**config.mk**
```make
export PLATFORM = asap7
export DESIGN_NAME = fmap_collector_flat
export DESIGN_NICKNAME = d
export VERILOG_FILES = /design/src/rtl/fmap_collector_if.sv /design/src/rtl/fmap_collector.sv /design/src/flat_wrapper.sv
export SDC_FILE = /design/constraint.sdc
export NUM_CORES = 2
export LEC_CHECK = 0
export ABC_AREA = 1
export BUFFER_PORTS_ARGS = -buffer_cell BUFx3_ASAP7_75t_R
export CAP_MARGIN = 20
export CORE_ASPECT_RATIO = 1.2
export CORE_MARGIN = 2
export CORE_UTILIZATION = 45
export CORNER = BC
export CTS_BUF_LIST = BUFx16f_ASAP7_75t_R
export CTS_CLUSTER_SIZE = 20
export DETAILED_ROUTE_END_ITERATION = 16
export MAX_ROUTING_LAYER = M5
export PLACE_DENSITY_LB_ADDON = 0.08
export REMOVE_ABC_BUFFERS = 1
export SLEW_MARGIN = 10
export SYNTH_ARGS = -nofsm -noshare
export SYNTH_HDL_FRONTEND = slang
export SYNTH_SLANG_ARGS = --single-unit
```
**constraint.sdc**
```tcl
# times in ps, capacitances in fF
create_clock -name clk -period 1320 [get_ports clk]
set_input_delay 198 -clock clk [delete_from_list [all_inputs] [get_ports clk]]
set_output_delay 198 -clock clk [all_outputs]
set_load 10 [all_outputs]
```
**src/rtl/fmap_collector_if.sv**
```systemverilog
// Bus bundle for fmap_collector: frame control, result stream in, status out, and the read-back port.
interface fmap_collector_if #(
  parameter int DATA_W = 8,
  parameter int ADDR_W = 8
);
  logic                     start;
  logic [7:0]               fm_width;
  logic [7:0]               fm_height;
  logic                     valid_in;
  logic signed [DATA_W-1:0] din;
  logic                     busy;
  logic                     frame_done;
  logic                     overflow;
  logic                     cfg_err;
  logic [ADDR_W:0]          sample_count;
  logic [7:0]               cur_row;
  logic [7:0]               cur_col;
  logic                     rd_en;
  logic [ADDR_W-1:0]        rd_addr;
  logic [DATA_W-1:0]        rd_data;
  logic                     rd_valid;

  modport master (
    output start, fm_width, fm_height, valid_in, din, rd_en, rd_addr,
    input  busy, frame_done, overflow, cfg_err, sample_count, cur_row, cur_col, rd_data, rd_valid
  );

  modport slave (
    input  start, fm_width, fm_height, valid_in, din, rd_en, rd_addr,
    output busy, frame_done, overflow, cfg_err, sample_count, cur_row, cur_col, rd_data, rd_valid
  );
endinterface

```
**src/rtl/fmap_collector.sv**
```systemverilog
// Collects the row-major pooled feature-map stream into a frame buffer with a 1-cycle read port.
// Define FMAP_UINT8_OUT_EN to present read data offset by +128 (unsigned pixel range).
module fmap_collector #(
  parameter int DATA_W  = 8,
  parameter int MAX_DIM = 16,
  parameter int DEPTH   = MAX_DIM * MAX_DIM,
  parameter int ADDR_W  = 8
) (
  input  logic            clk,
  input  logic            rst,
  fmap_collector_if.slave bus
);
  localparam int MEM_AW = (DEPTH > 1) ? $clog2(DEPTH) : 1;

  typedef enum logic [1:0] {
    ST_IDLE    = 2'd0,
    ST_COLLECT = 2'd1,
    ST_DONE    = 2'd2
  } state_e;

  state_e            state_q, state_d;
  logic [7:0]        width_q, width_d;
  logic [7:0]        height_q, height_d;
  logic              overflow_q, overflow_d;
  logic              cfg_err_q, cfg_err_d;
  logic [ADDR_W:0]   sample_count_q, sample_count_d;
  logic [7:0]        cur_row_q, cur_row_d;
  logic [7:0]        cur_col_q, cur_col_d;
  logic [DATA_W-1:0] rd_data_q, rd_data_d;
  logic              rd_valid_q, rd_valid_d;
  logic [DATA_W-1:0] mem_q [DEPTH];

  logic              dims_ok_s;
  logic              wr_en_s;
  logic [ADDR_W-1:0] wr_addr_s;
  logic [ADDR_W:0]   count_next_s;
  logic [31:0]       frame_total_s;

  function automatic logic [DATA_W-1:0] rd_format(input logic [DATA_W-1:0] raw);
`ifdef FMAP_UINT8_OUT_EN
    rd_format = {~raw[DATA_W-1], raw[DATA_W-2:0]};
`else
    rd_format = raw;
`endif
  endfunction

  assign dims_ok_s     = (bus.fm_width != 8'd0) && (bus.fm_height != 8'd0) &&
                         (bus.fm_width <= 8'(MAX_DIM)) && (bus.fm_height <= 8'(MAX_DIM));
  assign wr_addr_s     = ADDR_W'(32'(cur_row_q) * 32'(width_q) + 32'(cur_col_q));
  assign count_next_s  = sample_count_q + (ADDR_W+1)'(1);
  assign frame_total_s = 32'(width_q) * 32'(height_q);

  // Frame control: start wins over a coincident sample; stray samples only raise overflow.
  always_comb begin
    state_d        = state_q;
    width_d        = width_q;
    height_d       = height_q;
    overflow_d     = overflow_q;
    cfg_err_d      = cfg_err_q;
    sample_count_d = sample_count_q;
    cur_row_d      = cur_row_q;
    cur_col_d      = cur_col_q;
    wr_en_s        = 1'b0;
    if (bus.start) begin
      if (dims_ok_s) begin
        width_d        = bus.fm_width;
        height_d       = bus.fm_height;
        cfg_err_d      = 1'b0;
        overflow_d     = 1'b0;
        sample_count_d = '0;
        cur_row_d      = 8'd0;
        cur_col_d      = 8'd0;
        state_d        = ST_COLLECT;
      end else begin
        cfg_err_d = 1'b1;
        state_d   = ST_IDLE;
      end
    end else if (bus.valid_in) begin
      case (state_q)
        ST_COLLECT: begin
          wr_en_s        = 1'b1;
          sample_count_d = count_next_s;
          if (32'(count_next_s) == frame_total_s) begin
            state_d   = ST_DONE;
            cur_row_d = 8'd0;
            cur_col_d = 8'd0;
          end else if (cur_col_q == width_q - 8'd1) begin
            cur_col_d = 8'd0;
            cur_row_d = cur_row_q + 8'd1;
          end else begin
            cur_col_d = cur_col_q + 8'd1;
          end
        end
        ST_IDLE, ST_DONE: overflow_d = 1'b1;
        default:          state_d    = ST_IDLE;
      endcase
    end else begin
      state_d = state_q;
    end
  end

  // Read path samples the array before this cycle's write lands, giving read-before-write.
  always_comb begin
    rd_valid_d = bus.rd_en;
    rd_data_d  = rd_data_q;
    if (bus.rd_en) begin
      if (32'(bus.rd_addr) < 32'(DEPTH)) begin
        rd_data_d = rd_format(mem_q[bus.rd_addr[MEM_AW-1:0]]);
      end else begin
        rd_data_d = {DATA_W{1'b0}};
      end
    end else begin
      rd_data_d = rd_data_q;
    end
  end

  // Control and status registers.
  always_ff @(posedge clk or posedge rst) begin
    if (rst) begin
      state_q        <= ST_IDLE;
      width_q        <= 8'd0;
      height_q       <= 8'd0;
      overflow_q     <= 1'b0;
      cfg_err_q      <= 1'b0;
      sample_count_q <= '0;
      cur_row_q      <= 8'd0;
      cur_col_q      <= 8'd0;
      rd_data_q      <= {DATA_W{1'b0}};
      rd_valid_q     <= 1'b0;
    end else begin
      state_q        <= state_d;
      width_q        <= width_d;
      height_q       <= height_d;
      overflow_q     <= overflow_d;
      cfg_err_q      <= cfg_err_d;
      sample_count_q <= sample_count_d;
      cur_row_q      <= cur_row_d;
      cur_col_q      <= cur_col_d;
      rd_data_q      <= rd_data_d;
      rd_valid_q     <= rd_valid_d;
    end
  end

  // Frame buffer storage, deliberately not reset.
  always_ff @(posedge clk) begin
    if (wr_en_s) begin
      mem_q[wr_addr_s[MEM_AW-1:0]] <= bus.din;
    end
  end

  assign bus.busy         = (state_q == ST_COLLECT);
  assign bus.frame_done   = (state_q == ST_DONE);
  assign bus.overflow     = overflow_q;
  assign bus.cfg_err      = cfg_err_q;
  assign bus.sample_count = sample_count_q;
  assign bus.cur_row      = cur_row_q;
  assign bus.cur_col      = cur_col_q;
  assign bus.rd_data      = rd_data_q;
  assign bus.rd_valid     = rd_valid_q;
endmodule

```
**src/flat_wrapper.sv**
```systemverilog
// flat-port wrapper written by rule: the top's interface ports become plain ports
module fmap_collector_flat 
#(
  parameter int DATA_W  = 8,
  parameter int MAX_DIM = 16,
  parameter int DEPTH   = MAX_DIM * MAX_DIM,
  parameter int ADDR_W  = 8
)
  (clk, rst, bus_start, bus_fm_width, bus_fm_height, bus_valid_in, bus_din, bus_rd_en, bus_rd_addr, bus_busy, bus_frame_done, bus_overflow, bus_cfg_err, bus_sample_count, bus_cur_row, bus_cur_col, bus_rd_data, bus_rd_valid);
  fmap_collector_if #(.DATA_W(DATA_W), .ADDR_W(ADDR_W)) bus_i ();
  input  logic clk;
  input  logic rst;
  input wire logic [$bits(bus_i.start)-1:0] bus_start;
  input wire logic [$bits(bus_i.fm_width)-1:0] bus_fm_width;
  input wire logic [$bits(bus_i.fm_height)-1:0] bus_fm_height;
  input wire logic [$bits(bus_i.valid_in)-1:0] bus_valid_in;
  input wire logic [$bits(bus_i.din)-1:0] bus_din;
  input wire logic [$bits(bus_i.rd_en)-1:0] bus_rd_en;
  input wire logic [$bits(bus_i.rd_addr)-1:0] bus_rd_addr;
  output wire logic [$bits(bus_i.busy)-1:0] bus_busy;
  output wire logic [$bits(bus_i.frame_done)-1:0] bus_frame_done;
  output wire logic [$bits(bus_i.overflow)-1:0] bus_overflow;
  output wire logic [$bits(bus_i.cfg_err)-1:0] bus_cfg_err;
  output wire logic [$bits(bus_i.sample_count)-1:0] bus_sample_count;
  output wire logic [$bits(bus_i.cur_row)-1:0] bus_cur_row;
  output wire logic [$bits(bus_i.cur_col)-1:0] bus_cur_col;
  output wire logic [$bits(bus_i.rd_data)-1:0] bus_rd_data;
  output wire logic [$bits(bus_i.rd_valid)-1:0] bus_rd_valid;
  assign bus_i.start = bus_start;
  assign bus_i.fm_width = bus_fm_width;
  assign bus_i.fm_height = bus_fm_height;
  assign bus_i.valid_in = bus_valid_in;
  assign bus_i.din = bus_din;
  assign bus_i.rd_en = bus_rd_en;
  assign bus_i.rd_addr = bus_rd_addr;
  assign bus_busy = bus_i.busy;
  assign bus_frame_done = bus_i.frame_done;
  assign bus_overflow = bus_i.overflow;
  assign bus_cfg_err = bus_i.cfg_err;
  assign bus_sample_count = bus_i.sample_count;
  assign bus_cur_row = bus_i.cur_row;
  assign bus_cur_col = bus_i.cur_col;
  assign bus_rd_data = bus_i.rd_data;
  assign bus_rd_valid = bus_i.rd_valid;
  fmap_collector #(.DATA_W(DATA_W), .MAX_DIM(MAX_DIM), .DEPTH(DEPTH), .ADDR_W(ADDR_W)) u_core (.clk(clk), .rst(rst), .bus(bus_i));
endmodule
```
== After elaboration in Yosys (flattened, before gate mapping) ==
Memories as Yosys holds them, arrays and structs flattened. A register that Yosys moved wholly into a read port is not among the register bits.
Cells that the tools add are included.

* Register bits after elaboration: 46
* Memory bits (writable): 2048
* Input port bits: 37
* Output and inout port bits: 38
* Logic and storage cells: 72
* Memories: 1

* Add/sub/neg operators: 5
* $mul: 2
* Magnitude comparators: 2
* Equal/unequal tests: 7
* Mux-type cells: 30
* Reductions and logical operators: 16

{| class="wikitable"
|+ Memories
! name !! depth !! width !! read ports !! clocked after Yosys merged registers in !! wr ports !! RTL line !! text
|-
| u_core.mem_q || 256 || 8 || 1 || 1 || 1 || fmap_collector.sv:31 || <nowiki>logic [DATA_W-1:0] mem_q [DEPTH];</nowiki>
|}

{| class="wikitable"
|+ Operators by type and width
! operator !! count
|-
| 2-to-1 mux 8 bit || 11
|-
| 2-to-1 mux 9 bit || 4
|-
| adder 8 x 1 -> 8 bit, second input constant || 2
|-
| == test 9 x 16 -> 1 bit || 1
|-
| <= comparator 8 x 5 -> 1 bit, second input constant || 2
|-
| multiplier 8 x 8 -> 16 bit || 1
|-
| nonzero test 8 bit || 2
|-
| 2-to-1 mux 1 bit || 11
|-
| adder 9 x 1 -> 9 bit, second input constant || 1
|-
| AND reduction 3 bit || 3
|-
| adder 8 bit || 1
|-
| == test 8 bit || 1
|-
| multiplier 8 x 8 -> 8 bit || 1
|-
| subtractor 8 x 1 -> 8 bit, second input constant || 1
|-
| 2-to-1 mux 2 bit || 3
|-
| nonzero test 2 bit || 3
|-
| case mux 2 bit (2 select lines) || 1
|-
| AND reduction 4 bit || 1
|-
| logical AND 1 bit || 3
|-
| != test 3 x 2 -> 1 bit, second input constant || 1
|-
| nonzero test 3 bit || 1
|-
| == test 2 x 1 -> 1 bit, second input constant || 1
|-
| == test 2 bit, second input constant || 1
|-
| logical NOT 2 bit || 1
|-
| 4 further kinds || 4
|}

== Depth between registers and ports, before layout ==
* Depth after elaboration: 7
* Gate-level depth with buffers: 25
* Mapped depth without buffers: 23

== Worst setup path before layout ==
Ideal clock, no wire load.

* Kind: reg2reg
* From: register u_core.cur_row_q[2] (netlist: u_core.bus.cur_row[2])
* To: memory u_core.mem_q[129][2]
* Setup time: 15.1 ps
* Arrival time: 606.5 ps
* Required time: 1304.9 ps
* Path slack: 698.4 ps
* Stages on the path, launching flop included: 21
* Path buffers: 4
* Period minus slack after synthesis: 621.6 ps
* Path through: DFFASRHQNx1 -> BUFx2 -> INVx1 -> NAND2x1 -> FAx1 -> FAx1 -> XOR2x2 -> INVx1 -> NOR2x1 -> FAx1 -> INVx1 -> FAx1 -> FAx1 -> INVx1 -> AND3x1 -> BUFx3 -> BUFx6f -> NAND2x2 -> BUFx4f -> NAND2x1 -> OA21x2

* Word-level cells in the longest chain between the ends: 2

{| class="wikitable"
|+ RTL lines
! what !! RTL line !! text
|-
| start, declared || fmap_collector.sv:27 || <nowiki>logic [7:0] cur_row_q, cur_row_d;</nowiki>
|-
| start signal, assigned || fmap_collector.sv:137 || <nowiki>cur_row_q <= cur_row_d;</nowiki>
|-
| multiplier 8 x 8 -> 8 bit || fmap_collector.sv:49 || <nowiki>assign wr_addr_s = ADDR_W'(32'(cur_row_q) * 32'(width_q) + 32'(cur_col_q));</nowiki>
|-
| adder 8 bit || fmap_collector.sv:49 ||
|-
| end, declared || fmap_collector.sv:31 ||
|}

No other way between the ends.

== Worst setup path after layout ==
* From: register u_core.width_q[0]
* To: memory u_core.mem_q[253][1]

* Word-level cells in the longest chain between the ends: 2

{| class="wikitable"
|+ RTL lines
! what !! RTL line !! text
|-
| start, declared || fmap_collector.sv:22 || <nowiki>logic [7:0] width_q, width_d;</nowiki>
|-
| start signal, assigned || fmap_collector.sv:132 || <nowiki>width_q <= width_d;</nowiki>
|-
| multiplier 8 x 8 -> 8 bit || fmap_collector.sv:49 ||
|-
| adder 8 bit || fmap_collector.sv:49 ||
|}

No other way between the ends.

==> impl_metrics.prom <==
# TYPE chip_impl_metric gauge
chip_impl_info{name="run_status",value="completed"} 1
chip_impl_metric{name="fillers",unit=""} 17900
chip_impl_metric{name="post_layout_min_period",unit="ps"} 752
chip_impl_metric{name="cts_hold_buf",unit=""} 0
chip_impl_metric{name="ctsLongestPathBuffers",unit=""} 4
chip_impl_metric{name="via_per_inst",unit=""} 8.10
chip_impl_info{name="synth_top_cells_by_area",value="DFFHQNx1 (38%), AO21x1 (14%), OA21x2 (11%), NOR2x1 (11%), NAND2x1 (4.9%)"} 1
chip_impl_info{name="tritoncts",value="done"} 1
chip_impl_metric{name="synth_seq_area_share",unit="%"} 38.9
chip_impl_info{name="path_delay_family",value="adder cells"} 1
chip_impl_metric{name="synthCells",unit=""} 13000
chip_impl_metric{name="sequentialPowerShare",unit="%"} 50.0
chip_impl_metric{name="cp.arrival",unit="ps"} 840
chip_impl_metric{name="yosysTopAreaCellShare",unit="%"} 37.7
chip_impl_metric{name="final-seq-area",unit="µm²"} 618
chip_impl_metric{name="clock.fmax",unit="MHz"} 1330
chip_impl_metric{name="residual_antenna_violating_net_count_after_detailed_routing",unit=""} 0
chip_impl_metric{name="worstMarginPinSlew",unit="ps"} 315
chip_impl_metric{name="finClkSkew",unit="ps"} 15.3
chip_impl_metric{name="grt_first_pass_wirelength",unit="µm"} 58700
chip_impl_metric{name="pin_count",unit=""} 75
chip_impl_info{name="cts-root-buf",value="BUFx16f"} 1
chip_impl_metric{name="power.leakage",unit="µW"} 1.02
chip_impl_metric{name="final-max-slew-violation-count",unit=""} 0
chip_impl_metric{name="max-slew-margin-rel",unit="%"} 1.71
chip_impl_info{name="crit_path_most_repeated_cell",value="FAx1"} 1
chip_impl_info{name="path_cells",value="INVx1 > NAND2x1 > FAx1 > FAx1 > XOR2x2 > INVx1 > NOR2x1 > FAx1 > INVx1 > FAx1 > FAx1 > AND3x1 > BUFx3 > NAND2x1 > NOR2x1 > AO21x1"} 1
chip_impl_metric{name="numPlacedInstances",unit=""} 12800
chip_impl_metric{name="core.rowCount",unit=""} 240
chip_impl_metric{name="cpPeakStageDelay",unit="ps"} 99
chip_impl_info{name="worst_setup_path_end_kind",value="flip-flop"} 1
chip_impl_metric{name="total_drc_errors_in_the_routed_layout",unit=""} 0
chip_impl_metric{name="dieWidth",unit="µm"} 58.2
chip_impl_metric{name="drt_total_wl",unit="µm"} 41200
chip_impl_metric{name="dieArea",unit="µm²"} 4020
chip_impl_metric{name="ir_drop",unit="V"} 0.00196
chip_impl_metric{name="drt-wirelength-per-cell",unit="µm"} 3.18
chip_impl_metric{name="async_flop_share",unit="%"} 2.57
chip_impl_metric{name="drt_first_iter_violations",unit=""} 1952
chip_impl_info{name="setup_repair_after_global_routing_missed_its_margin",value="false"} 1
chip_impl_metric{name="dp_hpwl",unit="µm"} 25200
chip_impl_metric{name="power.share.switching",unit="%"} 27.1
chip_impl_metric{name="crit_buf_inv",unit=""} 4
chip_impl_info{name="hp-class",value="flip-flop to flip-flop"} 1
chip_impl_metric{name="cell_int_power",unit="µW"} 3500
chip_impl_metric{name="globalplace.congestion",unit=""} 0.635
chip_impl_metric{name="synth.avg_cell_area",unit="µm²"} 0.122
chip_impl_metric{name="initial_core_util",unit="%"} 45.2
chip_impl_info{name="critPathLaunchType",value="flip-flop"} 1
chip_impl_metric{name="layoutNonFillerInstCount",unit=""} 13000
chip_impl_metric{name="yosysWarningCount",unit=""} 1
chip_impl_metric{name="power_per_cell_area",unit="nW/µm²"} 3060
chip_impl_metric{name="port_buffers",unit=""} 74
chip_impl_metric{name="timing.final.setup_violations",unit=""} 0
chip_impl_metric{name="synth.cell_area",unit="µm²"} 1590
chip_impl_info{name="flip_flop_cell_with_the_highest_count_after_synthesis",value="DFFHQNx1"} 1
chip_impl_info{name="top_cells_by_count_synth",value="AO21x1 (2488), DFFHQNx1 (2048), NOR2x1 (1939)"} 1
chip_impl_metric{name="flow.area_growth_from_synthesis",unit="%"} -1.07
chip_impl_info{name="post-synth-top-count-cell",value="AO21x1"} 1
chip_impl_metric{name="postSynthRegisterBits",unit=""} 2102
chip_impl_metric{name="post_route_cells_drive_above_1_share",unit="%"} 21.0
chip_impl_metric{name="worst_setup_hold_path_clk_slew",unit="ps"} 15
chip_impl_metric{name="maximum_number_of_pins_on_one_net_before_global_route_repair",unit=""} 117
chip_impl_metric{name="fin_nets",unit=""} 12300
chip_impl_info{name="critPathSlowestCell",value="FAx1"} 1
chip_impl_metric{name="post_route_total_power",unit="µW"} 4800
chip_impl_metric{name="crit_path_max_fanout",unit=""} 16
chip_impl_metric{name="grt_usage",unit="%"} 15.3
chip_impl_metric{name="timing.final.crit_share",unit="%"} 57.0
chip_impl_metric{name="floorplan.core_area",unit="µm²"} 3510
chip_impl_metric{name="multiInputGateArea",unit="µm²"} 795
chip_impl_metric{name="netSwitchingPower",unit="µW"} 1300
chip_impl_metric{name="die-height",unit="µm"} 69.0
chip_impl_metric{name="post-cts-setup-buffer-count",unit=""} 0
chip_impl_metric{name="cts_sinks",unit=""} 2102
chip_impl_metric{name="via_count",unit=""} 105000
chip_impl_metric{name="ys_types",unit=""} 51
chip_impl_metric{name="timing.max_cap.violations",unit=""} 0
chip_impl_metric{name="cts_max_level",unit=""} 3
chip_impl_info{name="synth.largest_area_cell",value="DFFHQNx1"} 1
chip_impl_metric{name="detail_route.first_pass.iterations",unit=""} 4
chip_impl_metric{name="worstSkewPairLatency",unit="ps"} 101
chip_impl_metric{name="cts_made_buffers",unit=""} 120
chip_impl_metric{name="crit_required",unit="ps"} 1408
chip_impl_metric{name="vias_in_the_first_global_route",unit=""} 92400
chip_impl_info{name="path_class",value="flip-flop to flip-flop"} 1
chip_impl_metric{name="global_route.overflow_total",unit=""} 0
chip_impl_metric{name="clock_power_share",unit="%"} 35.8
chip_impl_metric{name="share_comb_of_total_power",unit="%"} 14.2
chip_impl_metric{name="postCtsResizedCells",unit=""} 0
chip_impl_metric{name="final_hold_viol_count",unit=""} 0
chip_impl_metric{name="antenna_cells_inserted",unit=""} 0
-- through the flow --
stage	hold WS (ps)	util, %	setup TNS, ps	area (µm²)	worst slack (ps)
global route	41.1	44.7	0	1570	539
finish	40.3	44.7	0	1570	568
CTS	39.8	44.7	0	1570	581
global placement	39.2	43.5	0	1520	506
detailed placement	39.6	43.5	0	1530	585
floorplan	37.3	-	-1580	1480	-201
-- cells by family after synthesis --
| family | share of synthesized area [%] |
|---|---|
| AOI/OAI and AO/OA | 29.8 |
| xor gates and xnor gates | 1.20 |
| adders and majority gates | 0.618 |
| buffers and inverters | 10.9 |
| DFF | 38.9 |
| other | 0.00276 |
| and+or+nand+nor | 18.5 |
-- power groups by stage --
stage / registers, µW / logic (µW) / clock network, µW
2_1_floorplan: 2480 / 573 / 0
3_3_place_gp: 2480 / 673 / 0
3_5_place_dp: 2480 / 677 / 0
4_1_cts: 2400 / 678 / 1730
5_1_grt: 2400 / 707 / 1800
6_report: 2400 / 683 / 1720
-- sequential cells by signal, indices dropped and copies added, names as in the netlist --
name and cells:
u_core.bus.overflow 1, u_core.bus.rd_data 8, u_core.mem_q 2048, u_core.bus.cfg_err 1, u_core.state_q 2, u_core.bus.cur_col 8
u_core.height_q 8, u_core.bus.sample_count 9, u_core.bus.rd_valid 1, u_core.bus.cur_row 8, u_core.width_q 8
-- cells in the final DEF, fill, tap and decap left out, types with 133 or more instances in the layout --
cell type and count:
AOI211x1 144, INVx1 1522, OR2x2 133, BUFx3 165, OAI21x1 227, OA21x2 1664, NOR2x1 1939, AO21x1 2488
DFFHQNx1 2048, NAND2x1 888
-- final cells by class --
type	instances	area share, %
Clock buffer	120	2.45
Clock inverter	35	0.167
Inverter	1536	4.35
Multi-Input combinational cell	8200	50.7
Sequential cell	2102	39.4
Tap cell	722	1.34
Tie cell	54	0.151
Timing Repair Buffer	217	1.52
-- layer usage --
layer | track usage (%) | share of wire (%) | up-vias | wire, µm
M3 | 25.7 | 51 | 4541 | 21000
M4 | 1.97 | 7.0 | 370 | 2900
M1 | - | - | 39800 | -
M2 | 27.7 | 40 | 60500 | 16600
M6 | - | 0 | 0 | 0
M5 | 1.45 | 1.8 | 0 | 724
M7 | - | 0 | - | 0
-- final timing paths --
kind / to / from / slack, ps / cells past startpoint
worst max-delay path: u_core.mem_q[253][1] / u_core.width_q[0] / 568 / 16
worst min register to register: u_core.bus.rd_data[6] / u_core.bus.rd_data[6] / 40 / 1
worst max register to register: u_core.mem_q[253][1] / u_core.width_q[0] / 568 / 16
worst min-delay path: u_core.bus.rd_data[6] / u_core.bus.rd_data[6] / 40 / 1
max in group asynchronous: u_core.bus.sample_count[4] / rst / 1126 / 2
min in group asynchronous: u_core.bus.cur_row[7] / rst / 130 / 2
No activity file was read; power rests on OpenSTA's default activity.
